**config.mk**
```make
export PLATFORM = ihp-sg13g2
export DESIGN_NAME = crf_sequencer
export DESIGN_NICKNAME = d
export VERILOG_FILES = /design/src/rtl/crf_sequencer.sv
export SDC_FILE = /design/constraint.sdc
export NUM_CORES = 1
export LEC_CHECK = 0
export BUFFER_PORTS_ARGS = -buffer_cell sg13g2_buf_4
export CAP_MARGIN = 20
export CORE_ASPECT_RATIO = 0.9
export CORE_UTILIZATION = 41
export CTS_CLUSTER_DIAMETER = 120
export DETAILED_ROUTE_END_ITERATION = 10
export GPL_TIMING_DRIVEN = 1
export SLEW_MARGIN = 20
export SYNTH_ARGS = -nofsm -noshare
export SYNTH_HDL_FRONTEND = slang
export SYNTH_SLANG_ARGS = --single-unit
```
**constraint.sdc**
```tcl
create_clock -name clk -period 4.6 [get_ports clk]
set_clock_uncertainty 0.1 [all_clocks]
set_input_delay 0.92 -clock clk [delete_from_list [all_inputs] [get_ports clk]]
set_output_delay 0.92 -clock clk [all_outputs]
set_load 0.01 [all_outputs]
```
**src/rtl/crf_sequencer.sv**
```systemverilog
// crf_sequencer: configuration register file and frame sequencer for the
// up-sampling accelerator.
//
// Holds the UPSTART/UPEND control bits that drive access_control, serves host
// register reads/writes, merges single-cycle status writes from
// access_control, counts AXI-Stream beats per frame and runs a
// run/done/timeout FSM that raises a level interrupt.
//
// Ports
//   clk, rst                     clock, synchronous active-high reset
//   host_wvalid/wready/waddr/wdata   host write channel
//   host_rvalid_req/raddr            host read request (always accepted)
//   host_rvalid/rdata                registered read response, 1 cycle later
//   ac_crf_wrt/waddr/wdata           status write from access_control
//   ac_crf_processing                access_control busy flag (STATUS bit2)
//   ac_crf_axisi_*, ac_crf_axiso_*   stream handshakes used for beat counting
//   crf_ac_UPSTART/UPEND             CTRL[0]/CTRL[1]
//   crf_ac_wbusy                     host CTRL write stalled this cycle
//   irq                              level interrupt
//
// Register map (decoded on addr[4:2])
//   0x00 CTRL  RW  bit0 UPSTART, bit1 UPEND, bit8 DONE_IE, bit9 TO_IE
//   0x04 IN_BEATS  RO
//   0x08 OUT_BEATS RO
//   0x0C TIMEOUT   RW  stall limit, 0 disables the watchdog
//   0x10 STATUS    RO  [1:0] state, bit2 ac_crf_processing
//
// FSM states
//   state | meaning
//   IDLE  | waiting for CTRL[1:0] = 01
//   RUN   | frame in progress, beats and stalls counted
//   DONE  | frame finished (CTRL[1:0] = 10), waits for host to clear CTRL
//   TMO   | stall watchdog fired, waits for host to clear CTRL

module crf_sequencer #(
   parameter int CRF_DATA_WIDTH = 32,
   parameter int CRF_ADDR_WIDTH = 32,
   parameter int CNT_WIDTH      = 32
) (
   input  logic                      clk,
   input  logic                      rst,
   input  logic                      host_wvalid,
   output logic                      host_wready,
   input  logic [CRF_ADDR_WIDTH-1:0] host_waddr,
   input  logic [CRF_DATA_WIDTH-1:0] host_wdata,
   input  logic                      host_rvalid_req,
   input  logic [CRF_ADDR_WIDTH-1:0] host_raddr,
   output logic                      host_rvalid,
   output logic [CRF_DATA_WIDTH-1:0] host_rdata,
   input  logic                      ac_crf_wrt,
   input  logic [CRF_ADDR_WIDTH-1:0] ac_crf_waddr,
   input  logic [CRF_DATA_WIDTH-1:0] ac_crf_wdata,
   input  logic                      ac_crf_processing,
   input  logic                      ac_crf_axisi_tvalid,
   input  logic                      ac_crf_axisi_tready,
   input  logic                      ac_crf_axiso_tvalid,
   input  logic                      ac_crf_axiso_tready,
   output logic                      crf_ac_UPSTART,
   output logic                      crf_ac_UPEND,
   output logic                      crf_ac_wbusy,
   output logic                      irq
);

   localparam logic [1:0] ST_IDLE = 2'd0;
   localparam logic [1:0] ST_RUN  = 2'd1;
   localparam logic [1:0] ST_DONE = 2'd2;
   localparam logic [1:0] ST_TMO  = 2'd3;

   localparam logic [2:0] A_CTRL   = 3'd0;
   localparam logic [2:0] A_IN     = 3'd1;
   localparam logic [2:0] A_OUT    = 3'd2;
   localparam logic [2:0] A_TMO    = 3'd3;
   localparam logic [2:0] A_STATUS = 3'd4;

   // Only the defined CTRL bits are stored; the rest read back as 0.
   localparam logic [9:0] CTRL_MASK = 10'h303;

   logic [1:0]                state_q, state_d;
   logic [9:0]                ctrl_q, ctrl_d;
   logic [CNT_WIDTH-1:0]      timeout_q, timeout_d;
   logic [CNT_WIDTH-1:0]      in_beats_q, in_beats_d;
   logic [CNT_WIDTH-1:0]      out_beats_q, out_beats_d;
   logic [CNT_WIDTH-1:0]      stall_q, stall_d;
   logic                      irq_q, irq_d;
   logic                      rvalid_q, rvalid_d;
   logic [CRF_DATA_WIDTH-1:0] rdata_q, rdata_d;

   logic                      host_sel_ctrl;
   logic                      ac_ctrl_wr;
   logic                      host_wr;
   logic                      host_clear;
   logic                      in_hs;
   logic                      out_hs;
   logic [CRF_DATA_WIDTH-1:0] rd_mux;
   logic                      unused_bits;

   assign host_sel_ctrl = (host_waddr[4:2] == A_CTRL);
   assign ac_ctrl_wr    = ac_crf_wrt & (ac_crf_waddr[4:2] == A_CTRL);
   // Only a host write that targets CTRL can collide with the status write.
   assign host_wready   = ~(ac_ctrl_wr & host_sel_ctrl);
   assign host_wr       = host_wvalid & host_wready;
   assign host_clear    = host_wr & host_sel_ctrl & (host_wdata[1:0] == 2'b00);
   assign in_hs         = ac_crf_axisi_tvalid & ac_crf_axisi_tready;
   assign out_hs        = ac_crf_axiso_tvalid & ac_crf_axiso_tready;

   assign crf_ac_UPSTART = ctrl_q[0];
   assign crf_ac_UPEND   = ctrl_q[1];
   assign crf_ac_wbusy   = host_wvalid & host_sel_ctrl & ~host_wready;
   assign irq            = irq_q;
   assign host_rvalid    = rvalid_q;
   assign host_rdata     = rdata_q;

   // Address bits outside [4:2] and upper status-data bits are ignored.
   assign unused_bits = ^{host_waddr[1:0], host_waddr[CRF_ADDR_WIDTH-1:5],
                          host_raddr[1:0], host_raddr[CRF_ADDR_WIDTH-1:5],
                          ac_crf_waddr[1:0], ac_crf_waddr[CRF_ADDR_WIDTH-1:5],
                          ac_crf_wdata[CRF_DATA_WIDTH-1:2]};

   always_comb begin
      rd_mux = '0;
      case (host_raddr[4:2])
         A_CTRL:   rd_mux = CRF_DATA_WIDTH'(ctrl_q);
         A_IN:     rd_mux = CRF_DATA_WIDTH'(in_beats_q);
         A_OUT:    rd_mux = CRF_DATA_WIDTH'(out_beats_q);
         A_TMO:    rd_mux = CRF_DATA_WIDTH'(timeout_q);
         A_STATUS: rd_mux = CRF_DATA_WIDTH'({ac_crf_processing, state_q});
         default:  rd_mux = '0;
      endcase
   end

   always_comb begin
      ctrl_d      = ctrl_q;
      timeout_d   = timeout_q;
      state_d     = state_q;
      in_beats_d  = in_beats_q;
      out_beats_d = out_beats_q;
      stall_d     = stall_q;
      rvalid_d    = host_rvalid_req;
      rdata_d     = rdata_q;

      if (host_rvalid_req) begin
         rdata_d = rd_mux;
      end

      if (host_wr && host_sel_ctrl) begin
         ctrl_d = host_wdata[9:0] & CTRL_MASK;
      end
      if (host_wr && (host_waddr[4:2] == A_TMO)) begin
         timeout_d = CNT_WIDTH'(host_wdata);
      end
      // Status write lands on the same edge; the host CTRL write is stalled then.
      if (ac_ctrl_wr) begin
         ctrl_d[1:0] = ac_crf_wdata[1:0];
      end

      case (state_q)
         ST_IDLE: begin
            if (ctrl_d[1:0] == 2'b01) begin
               state_d     = ST_RUN;
               in_beats_d  = '0;
               out_beats_d = '0;
               stall_d     = '0;
            end
         end
         ST_RUN: begin
            if (in_hs && !(&in_beats_q)) begin
               in_beats_d = in_beats_q + CNT_WIDTH'(1);
            end
            if (out_hs && !(&out_beats_q)) begin
               out_beats_d = out_beats_q + CNT_WIDTH'(1);
            end
            if (in_hs || out_hs) begin
               stall_d = '0;
            end else if (!(&stall_q)) begin
               stall_d = stall_q + CNT_WIDTH'(1);
            end
            // DONE takes priority over a watchdog expiring on the same edge.
            if (ctrl_d[1:0] == 2'b10) begin
               state_d = ST_DONE;
            end else if ((timeout_q != '0) && (stall_d >= timeout_q)) begin
               state_d = ST_TMO;
            end
         end
         ST_DONE, ST_TMO: begin
            if (host_clear) begin
               state_d = ST_IDLE;
            end
         end
         default: state_d = ST_IDLE;
      endcase

      irq_d = ((state_q == ST_DONE) & ctrl_q[8]) | ((state_q == ST_TMO) & ctrl_q[9]);
   end

   always_ff @(posedge clk) begin
      if (rst) begin
         state_q     <= ST_IDLE;
         ctrl_q      <= '0;
         timeout_q   <= '0;
         in_beats_q  <= '0;
         out_beats_q <= '0;
         stall_q     <= '0;
         irq_q       <= 1'b0;
         rvalid_q    <= 1'b0;
         rdata_q     <= '0;
      end else begin
         state_q     <= state_d;
         ctrl_q      <= ctrl_d;
         timeout_q   <= timeout_d;
         in_beats_q  <= in_beats_d;
         out_beats_q <= out_beats_d;
         stall_q     <= stall_d;
         irq_q       <= irq_d;
         rvalid_q    <= rvalid_d;
         rdata_q     <= rdata_d;
      end
   end

endmodule

```
==> results of run 1 <==
[final cells by class]
cell class | instances | share of cell area (%)
flip-flops and latches | 168 | 33.3
repair buffers | 221 | 9.14
inverters | 56 | 1.23
multi-input cells | 1148 | 45.1
clock inverters | 8 | 0.176
clock buffers | 49 | 6.09
tie cells | 168 | 4.94
[worst paths after layout]
path / from / to / slack (ns) / cells past startpoint
worst min register to register: host_rdata[2]$_SDFFE_PP0P_ / host_rdata[2]$_SDFFE_PP0P_ / 0.21 / 2
worst max register to register: stall_q[19]$_SDFFE_PP0P_ / state_q[1]$_SDFFE_PP0P_ / 1.50 / 10
worst max-delay path: stall_q[19]$_SDFFE_PP0P_ / state_q[1]$_SDFFE_PP0P_ / 1.50 / 10
worst min-delay path: host_rdata[2]$_SDFFE_PP0P_ / host_rdata[2]$_SDFFE_PP0P_ / 0.21 / 2
[cell usage in the layout, fill, tap and decap left out, drive strengths merged]
master  instances
xor2            3
and4           18
mux2           35
nand3b         17
a22oi          65
nand4          54
a21oi         178
or2             9
a221oi         17
nor2b          19
o21ai         141
nand3          48
nor4           34
nor2          181
tiehi         168
xnor2          12
buf           270
a21o           27
dfrbpq        168
and3           14
inv            64
nor3           55
nand2b         17
and2           39
or4            11
or3             7
mux4            2
nand2         145
[logic make-up after synthesis]
group,share of synthesized area (%)
AND/OR/NAND/NOR,28.2
AO/OA/AOI/OAI,19.7
buffers and inverters,9.03
flip-flops,38.7
multiplexers,3.34
XOR/XNOR,1.02
other,0.0341
[worst max-delay path, stage by stage, from the launching register on]
cell	delay (ns)
dfrbpq_1	0.26
nand4_1	0.45
nor4_2	0.44
nand3_1	0.61
nand3_1	0.28
xnor2_1	0.14
nand4_1	0.22
a21o_1	0.16
a221oi_1	0.15
o21ai_1	0.12
nand2_1	0.05
[through the flow]
stage | utilization [%] | hold slack, ns | cell area (um^2) | std cells
global placement | 45.6 | 0.189 | 23100 | 1761
detailed placement | 45.6 | 0.204 | 23100 | 1761
finish | 48.7 | 0.209 | 24700 | 1818
floorplan | - | 0.171 | 22500 | 1732
CTS | 48.7 | 0.212 | 24700 | 1818
global route | 48.7 | 0.229 | 24700 | 1818
[state kept, by name, summed over array words and instances, names as in the netlist]
name,flops
host_rvalid,1
in_beats_q,32
state_q,2
irq,1
out_beats_q,32
timeout_q,32
stall_q,32
ctrl_q,4
host_rdata,32
[power by group]
group | total [mW] | switching, mW | internal, mW
Combinational | 0.278 | 0.185 | 0.0931
Sequential | 2.01 | 0.0128 | 2.00
Clock | 1.55 | 0.516 | 1.04
Total | 3.84 | 0.713 | 3.13
[routing by layer]
layer   vias up  GRT usage [%]  part of all wire [%]
Metal1     5936              -                     -
Metal3      382           16.3                    48
Metal4        2         0.0444                   4.6
Metal2     5419           22.6                    48
Metal5        -              0                 0.012
==> metrics.yaml, run 1 <==
leakagePower_nw: 1730
criticalPathCategory: "flop to flop"
num_antenna_cells: 0
row_count: 56
place.gp.congestion: 0.510
first_pass_iters: 5
syn_inst: 1565
drtIter0Drc: 722
grt_usage_pct: 9.58
synth_common_cells: "nor2_1, a21oi_1, dfrbpq_1"
hpwlAfterDp_mm: 40.0
crit_required_ns: 4.76
rsz0062_at_grt: "no"
fp.dieW_um: 275
wire_per_inst_um: 27.9
cp-start-kind: "flop"
synth_area_leaders: "dfrbpq_1, a21oi_1, nor2_1"
finalPower_mw: 3.84
post-place-ws_ns: 1.26
hold_violations: 0
die_area_mm2: 0.0691
drv_slew: 0
cts_tree: "done"
timing.fmax_mhz: 323
synth_most_common_cell: "nor2_1"
die_h_um: 251
setup_tns_ns: 0
numCtsBuffers: 49
cp.arrival_ns: 3.25
hold_class: "flop to flop"
syn_avg_cell_area_um2: 13.6
wl_metal3_mm: 24.2
ys_warn_count: 1
violations: "fanout limit"
drc: 0
ir_drop_mv: 4.58
multi_input_area_mm2: 0.0111
antenna_found_initial: 0
root_buffer: "buf_8"
cap_violations: 0
final_nets: 1982
ys_types: 36
ys_seq_area_share_pct: 38.7
cts_resized: 0
syn_to_final_growth_pct: 16.0
drv_fanout: 1
power_density_mw_per_mm2: 156
status: "finished, violations left"
worstPathMaxFanout: 8
portBuffers: 90
wl_metal2_mm: 24.2
taps: 0
grt_max_degree: 17
register_area_mm2: 0.00823
grt_pass1_wl_mm: 78.0
synthFlopType: "dfrbpq_1"
wl_mm: 50.7
core_mm2: 0.0507
yosysTopAreaCell: "dfrbpq_1"
drive_gt1_share_pct: 8.20
min_period_ns: 3.10
yosysTopAreaCellShare_pct: 38.7
postCtsHoldBufs: 0
fillers: 3056
worst_pin_slew_ns: 0.584
cp-end-kind: "flop"
synth-seq-cells: 168
max-slew-margin-rel_pct: 76.7
setup_ws_ns: 1.50
htreeDepth: 5
clkSlewWorstSetupHoldPaths_ns: 0.03
wl_metal4_mm: 2.36
grt.overflow.total: 0
cts.sinks: 168
via_per_inst: 6.46
ant_nets: 0
ios: 208
initial_core_util_pct: 42.0
clock_path_buffers: 3
finalSetupViolCount: 0
syn_area_mm2: 0.0213
grt_pass1_vias: 11400
vias: 11700
timing.final.crit_share_pct: 67.3
cts_setup_buffers: 0
clk_latency_ns: 0.38
Note: power is estimated with default switching activity, not from simulation.
==> run 2, diff against run 1 <==
--- a/config.mk
+++ b/config.mk
@@ -5,6 +5,7 @@
 export SDC_FILE = /design/constraint.sdc
 export NUM_CORES = 1
 export LEC_CHECK = 0
+export ABC_AREA = 1
 export BUFFER_PORTS_ARGS = -buffer_cell sg13g2_buf_4
 export CAP_MARGIN = 20
 export CORE_ASPECT_RATIO = 0.9
==> constraint.sdc (replaced) <==
create_clock -name clk -period 3.15 [get_ports clk]
set_clock_uncertainty 0.1 [all_clocks]
set_input_delay 0.63 -clock clk [delete_from_list [all_inputs] [get_ports clk]]
set_output_delay 0.63 -clock clk [all_outputs]
set_load 0.01 [all_outputs]
==> run 2 against run 1 <==
Net effect: the flow finishes with violations (fanout limit, setup timing); sequential power grew 66%; power up 90%; global-route usage grew 0.67 points; setup slack lost 1.9 ns.
==> metrics.yaml, run 2 <==
status: "finished, violations left"  # unchanged
power_switching_mw: 1.81  # was 0.713 mW
cp-end-kind: "flop"  # unchanged
wl_metal4_mm: 3.30  # was 2.36 mm
swShare_pct: 24.8  # was 18.6%
synth-compound-area-share_pct: 20.6  # was 19.7%
first_pass_iters: 5  # unchanged
synth_common_cells: "a21oi_1, dfrbpq_1, inv_1"  # was nor2_1, a21oi_1, dfrbpq_1
crit_required_ns: 3.29  # was 4.76 ns
cp.arrival_ns: 3.67  # was 3.25 ns
hold_violations: 0  # unchanged
drc: 0  # unchanged
setup_tns_ns: -18.47  # was 0 ns
intPower_mw: 5.48  # was 3.13 mW
drv_slew: 0  # unchanged
drive_gt1_share_pct: 20.4  # was 8.20%
ir_drop_mv: 6.23  # was 4.58 mV
ant_nets: 0  # unchanged
wl_metal2_mm: 25.3  # was 24.2 mm
synth_simple_gate_area_share_pct: 23.2  # was 28.2%
syn_to_final_growth_pct: 45.2  # was 16.0%
hold_path_depth: 2  # unchanged
worstHoldStart: "out_beats_q[30]$_SDFFE_PP0P_"  # was host_rdata[2]$_SDFFE_PP0P_
pwr-share-clk_pct: 31.1  # was 40.5%
synth_comb_area_leader: "simple AND/OR/NAND/NOR gates"  # unchanged
htreeDepth: 5  # unchanged
hold_class: "flop to flop"  # unchanged
violations: "fanout limit, setup timing"  # was fanout limit
finalSetupViolCount: 66  # was 0
ys_seq_area_share_pct: 44.3  # was 38.7%
core_mm2: 0.0448  # was 0.0507 mm^2
min_period_ns: 3.53  # was 3.10 ns
via_per_inst: 5.56  # was 6.46
r2r_slack_ns: -0.38  # was 1.50 ns
grt_pass1_wl_mm: 74.2  # was 78.0 mm
cts.sinks: 168  # unchanged
synth_most_common_cell: "a21oi_1"  # was nor2_1
worstPathMaxFanout: 2  # was 8
cts_tree: "done"  # unchanged
place.gp.congestion: 0.538  # was 0.510
num_antenna_cells: 0  # unchanged
cp-start-kind: "flop"  # unchanged
wl_mm: 49.6  # was 50.7 mm
crit_family: "buffers and inverters"  # was simple AND/OR/NAND/NOR gates
hold_end: "out_beats_q[30]$_SDFFE_PP0P_"  # was host_rdata[2]$_SDFFE_PP0P_
fillers: 2380  # was 3056
ys_types: 37  # was 36
grt_pass1_vias: 11400  # about the same
max-slew-margin-rel_pct: 77.8  # was 76.7%
drtIter0Drc: 691  # was 722
criticalPathCategory: "flop to flop"  # unchanged
placed_area_mm2: 0.0220  # was 0.0231 mm^2
syn_area_mm2: 0.0186  # was 0.0213 mm^2
grt_usage_pct: 10.2  # was 9.58%
p_seq_share_pct: 45.8  # was 52.3%
crit_top_cell: "buf_1"
max_stage_delay_ns: 0.19  # was 0.61 ns
clock_path_buffers: 3  # unchanged
final_cell_mix: "buf_1, a21oi_1, tiehi, dfrbpq_1, inv_1"  # was nor2_1, a21oi_1, dfrbpq_1, tiehi, nand2_1
grt.overflow.total: 0  # unchanged
numCtsBuffers: 49  # unchanged
r2r_cells: 48  # was 10
crit_buf_inv: 28  # was 0
worst_pin_slew_ns: 0.557  # was 0.584 ns
power_density_mw_per_mm2: 270  # was 156 mW/mm^2
power_frac_comb_pct: 23.1  # was 7.2%
syn_inst: 1326  # was 1565
finish.utilization_pct: 60.1  # was 48.7%
synth-seq-cells: 168  # unchanged
fin_area_mm2: 0.0269  # was 0.0247 mm^2
rsz0062_at_grt: "yes"  # was no
root_buffer: "buf_8"  # unchanged
initial_core_util_pct: 41.4  # was 42.0%
rr_endpoint: "out_beats_q[18]$_SDFFE_PP0P_"  # was state_q[1]$_SDFFE_PP0P_
multi_input_area_mm2: 0.00891  # was 0.0111 mm^2
synth.mux.area_fraction_pct: 0  # was 3.34%
cp_slowest_cell: "dfrbpq_2"  # was nand3_1
syn_avg_cell_area_um2: 14.0  # was 13.6 um^2
drv_fanout: 1  # unchanged
taps: 0  # unchanged
final_nets: 2287  # was 1982
die_area_mm2: 0.0614  # was 0.0691 mm^2
fp.dieW_um: 259  # was 275 um
setup_ws_ns: -0.379  # was 1.50 ns
antenna_found_initial: 0  # unchanged
clkSlewWorstSetupHoldPaths_ns: 0.03  # about the same
wire_per_inst_um: 23.3  # was 27.9 um
dr.max_layer_used: "Metal5"  # unchanged
die_h_um: 237  # was 251 um
synthFlopType: "dfrbpq_1"  # unchanged
portBuffers: 90  # unchanged
grt_max_degree: 17  # unchanged
yosysTopAreaCell: "dfrbpq_1"  # unchanged
clk_latency_ns: 0.37  # was 0.38 ns
final_cell_count_no_fill: 2123  # was 1818
wl_metal3_mm: 20.9  # was 24.2 mm
layout_commonest_cell: "buf_1"  # was nor2_1
timing.final.crit_share_pct: 112  # was 67.3%
vias: 11800  # was 11.7k
register_area_mm2: 0.00824  # was 0.00823 mm^2
timing.fmax_mhz: 283  # was 323 MHz
row_count: 53  # was 56
post-place-ws_ns: -0.254  # was 1.26 ns
synth_area_leaders: "dfrbpq_1, a21oi_1, o21ai_1"  # was dfrbpq_1, a21oi_1, nor2_1
dp_cells: 1742  # was 1761
synth-xor-area-share_pct: 0.782  # was 1.02%
ios: 208  # unchanged
leakagePower_nw: 1290  # was 1730 nW
yosysTopAreaCellShare_pct: 44.3  # was 38.7%
cap_violations: 0  # unchanged
hpwlAfterDp_mm: 33.2  # was 40.0 mm
r2r-start: "out_beats_q[0]$_SDFFE_PP0P_"  # was stall_q[19]$_SDFFE_PP0P_
ys_warn_count: 1  # unchanged
cp.depth: 48  # was 10
==> run 2: changes by cell type in the layout (fill, tap and decap cells not counted), moves of 26 or more <==
cell | previous run | this run
nor2_2 | 1 | 63
inv_1 | 64 | 154
nor3_2 | 1 | 46
mux2_1 | 35 | 0
nor2_1 | 180 | 80
and2_1 | 39 | 5
a21oi_2 | 1 | 43
buf_1 | 131 | 514
a21o_1 | 27 | 1
inv_2 | 0 | 28
nand4_1 | 54 | 15
nor3_1 | 54 | 14
nand2_2 | 1 | 50
a22oi_1 | 65 | 11
==> run 2: area by class of cell <==
cell class                      count  area share [%]
Inverter                          177            3.88
Sequential cell                   168            30.6
Clock inverter                      8           0.162
Clock buffer                       49            5.58
Timing Repair Buffer              650            22.2
Multi-Input combinational cell    903            33.1
Tie cell                          168            4.52
==> run 2: metal layers <==
metal,GRT usage (%),up-vias
Metal1,-,5981
Metal2,25.6,5353
Metal3,16.1,463
Metal4,0.506,5
Metal5,0,-
==> run 2: cells by family (layout without fill, tap and decap cells) <==
kind of cell,Yosys count,after routing
DFF,168,168
xor gates and xnor gates,10,10
other,1,168
and+or+nand+nor,490,490
buffers and inverters,254,884
AOI/OAI and AO/OA,403,403
==> run 2: timing repair <==
action | 4_1_cts | 5_1_grt
resized for setup | 95 | 79
gates cloned | 0 | 0
hold buffers | 0 | 0
setup endpoints to repair | 66 | 66
setup buffers | 259 | 98
pin swaps | 31 | 68
==> run 2: how the worst max path moves through the flow <==
stage / from / end
finish: out_beats_q[0]$_SDFFE_PP0P_ / out_beats_q[18]$_SDFFE_PP0P_
global route: in_beats_q[1]$_SDFFE_PP0P_ / in_beats_q[13]$_SDFFE_PP0P_
CTS: in_beats_q[1]$_SDFFE_PP0P_ / in_beats_q[1]$_SDFFE_PP0P_
detailed placement: in_beats_q[0]$_SDFFE_PP0P_ / in_beats_q[17]$_SDFFE_PP0P_
global placement: in_beats_q[0]$_SDFFE_PP0P_ / in_beats_q[19]$_SDFFE_PP0P_
floorplan: in_beats_q[0]$_SDFFE_PP0P_ / in_beats_q[1]$_SDFFE_PP0P_
==> run 2: power by group through the flow <==
stage          Sequential [mW]  Combinational, mW  Clock [mW]
2_1_floorplan             3.32              0.875           0
3_3_place_gp              3.35               1.17           0
3_5_place_dp              3.35               1.20           0
4_1_cts                   3.33               1.44        2.27
5_1_grt                   3.35               1.81        2.38
6_report                  3.34               1.68        2.27
==> run 2: worst reg2reg max path: cells and delay by family, from the launching register on <==
family          cells  stage delay (ns)
buf+inv            28             1.70
simple gates       18             1.22
flops               1             0.19
compound gates      2             0.19
==> run 2: stage by stage <==
step	total power, mW	hold WS, ns
finish	7.29	0.212
global route	7.54	0.220
CTS	7.04	0.207
detailed placement	4.55	0.194
global placement	4.52	0.194
floorplan	4.19	0.172
==> run 3, diff against run 2 <==
--- a/config.mk
+++ b/config.mk
@@ -13,6 +13,7 @@
 export CTS_CLUSTER_DIAMETER = 120
 export DETAILED_ROUTE_END_ITERATION = 10
 export GPL_TIMING_DRIVEN = 1
+export REMOVE_ABC_BUFFERS = 1
 export SLEW_MARGIN = 20
 export SYNTH_ARGS = -nofsm -noshare
 export SYNTH_HDL_FRONTEND = slang
==> run 3 against run 2 <==
Net effect: the run still ends with fanout limit, setup timing unresolved; global-route usage grew 0.19 points; via count shrank 0.50%; die area is the same; non-clock buffer count shrank 49; cell count shrank 2.3%; clock power is essentially flat; largest cell class unchanged; largest power group unchanged.
==> metrics.yaml, run 3 (synthesis results as in run 2) <==
status: "finished, violations left"  # unchanged
violations: "fanout limit, setup timing"  # unchanged
hold_class: "flop to flop"  # unchanged
drtIter0Drc: 751  # was 691
row_count: 53  # unchanged
grt_max_degree: 17  # unchanged
cp.arrival_ns: 3.83  # was 3.67 ns
root_buffer: "buf_8"  # unchanged
holdWs_ns: 0.207  # was 0.212 ns
drv_fanout: 1  # unchanged
portBuffers: 90  # unchanged
timing.fmax_mhz: 271  # was 283 MHz
ant_nets: 0  # unchanged
final_cell_mix: "buf_1, a21oi_1, tiehi, dfrbpq_1, inv_1"  # unchanged
via_per_inst: 5.66  # was 5.56
crit_required_ns: 3.30  # was 3.29 ns
fp.dieW_um: 259  # unchanged
finalPower_mw: 7.54  # was 7.29 mW
layout_commonest_cell: "buf_1"  # unchanged
grt_usage_pct: 10.4  # was 10.2%
numCtsBuffers: 49  # unchanged
clock_path_buffers: 3  # unchanged
worst_pin_slew_ns: 0.803  # was 0.557 ns
crit_family: "buffers and inverters"  # unchanged
finish.utilization_pct: 60.1  # about the same
syn_to_final_growth_pct: 45.1  # was 45.2%
drive_gt1_share_pct: 21.4  # was 20.4%
vias: 11700  # was 11.8k
clk_latency_ns: 0.38  # was 0.37 ns
place.gp.congestion: 0.458  # was 0.538
worstPathMaxFanout: 2  # unchanged
finalSetupViolCount: 66  # unchanged
hold_violations: 0  # unchanged
gr-usage-metal3_pct: 14.9  # was 16.1%
ios: 208  # unchanged
rsz0062_at_grt: "yes"  # unchanged
taps: 0  # unchanged
post-place-ws_ns: -0.317  # was -0.254 ns
cp_slowest_cell: "dfrbpq_2"  # unchanged
die_h_um: 237  # unchanged
cap_violations: 0  # unchanged
first_pass_iters: 5  # unchanged
min_period_ns: 3.69  # was 3.53 ns
cp-start-kind: "flop"  # unchanged
power_density_mw_per_mm2: 280  # was 270 mW/mm^2
drv_slew: 0  # unchanged
wire_per_inst_um: 24.7  # was 23.3 um
placed_area_mm2: 0.0218  # was 0.0220 mm^2
timing.final.crit_share_pct: 117  # was 112%
postCtsHoldBufs: 0  # unchanged
crit_top_cell: "buf_1"  # unchanged
die_area_mm2: 0.0614  # unchanged
cts.sinks: 168  # unchanged
leakagePower_nw: 1310  # was 1290 nW
num_antenna_cells: 0  # unchanged
antenna_found_initial: 0  # unchanged
initial_core_util_pct: 41.4  # unchanged
grt_pass1_vias: 11300  # was 11.4k
final_cell_count_no_fill: 2074  # was 2123
setup_ws_ns: -0.537  # was -0.379 ns
setup_tns_ns: -22.34  # was -18.47 ns
cts_tree: "done"  # unchanged
wl_mm: 51.1  # was 49.6 mm
hpwlAfterDp_mm: 32.2  # was 33.2 mm
ir_drop_mv: 6.15  # was 6.23 mV
drc: 0  # unchanged
clkSlewWorstSetupHoldPaths_ns: 0.03  # about the same
criticalPathCategory: "flop to flop"  # unchanged
core_mm2: 0.0448  # unchanged
grt_pass1_wl_mm: 75.7  # was 74.2 mm
crit_buf_inv: 36  # was 28
grt.overflow.total: 0  # unchanged
cp-end-kind: "flop"  # unchanged
dp_cells: 1728  # was 1742
globalRoutemetal2Util_pct: 27.9  # was 25.6%
max_stage_delay_ns: 0.19  # about the same
grtUsagemetal4_pct: 0.607  # was 0.506%
fin_area_mm2: 0.0269  # about the same
max-slew-margin-rel_pct: 68.0  # was 77.8%
htreeDepth: 5  # unchanged
final_nets: 2238  # was 2287
busiest_layer: "Metal2"  # unchanged
[run 3: cell type report]
class / instances / area [um^2]
clock buffer: 49 / 1500
clock inverter: 8 / 43.5
fill: 2317 / 17900
inverter: 177 / 1060
multi-input combinational: 903 / 8950
sequential: 168 / 8240
tie: 168 / 1220
timing repair buffer: 601 / 5920
[run 3: worst paths after layout]
kind                               start                           end  slack [ns]  cells past startpoint
min             stall_q[28]$_SDFFE_PP0P_      stall_q[28]$_SDFFE_PP0P_        0.21                      2
min reg2reg     stall_q[28]$_SDFFE_PP0P_      stall_q[28]$_SDFFE_PP0P_        0.21                      2
max reg2reg  out_beats_q[1]$_SDFFE_PP0P_  out_beats_q[11]$_SDFFE_PP0P_       -0.54                     49
max          out_beats_q[1]$_SDFFE_PP0P_  out_beats_q[11]$_SDFFE_PP0P_       -0.54                     49
[run 3: worst register-to-register path: cells and delay by family (launching register included)]
kind	cells	stage delay (ns)
AOI/OAI and AO/OA	1	0.09
and+or+nand+nor	12	0.78
buffers and inverters	36	2.41
DFF	1	0.19
[run 3: power by group]
group / total, mW / switching, mW / internal, mW
Clock: 2.27 / 0.754 / 1.51
Sequential: 3.34 / 0.132 / 3.20
Combinational: 1.93 / 1.01 / 0.921
[run 3: repair_timing]
item                       CTS  global route
gates resized for setup     94           122
hold endpoints to repair     0             0
setup endpoints to repair   66            66
setup buffers              268            74
pin swaps                   36            73
[run 3: metal layers]
metal / vias to the layer above / wire, um / share of wire, %
Metal5: - / 10 / 0.020
Metal4: 6 / 4240 / 8.3
Metal3: 579 / 19900 / 39
Metal2: 5273 / 27000 / 53
Metal1: 5885 / - / -
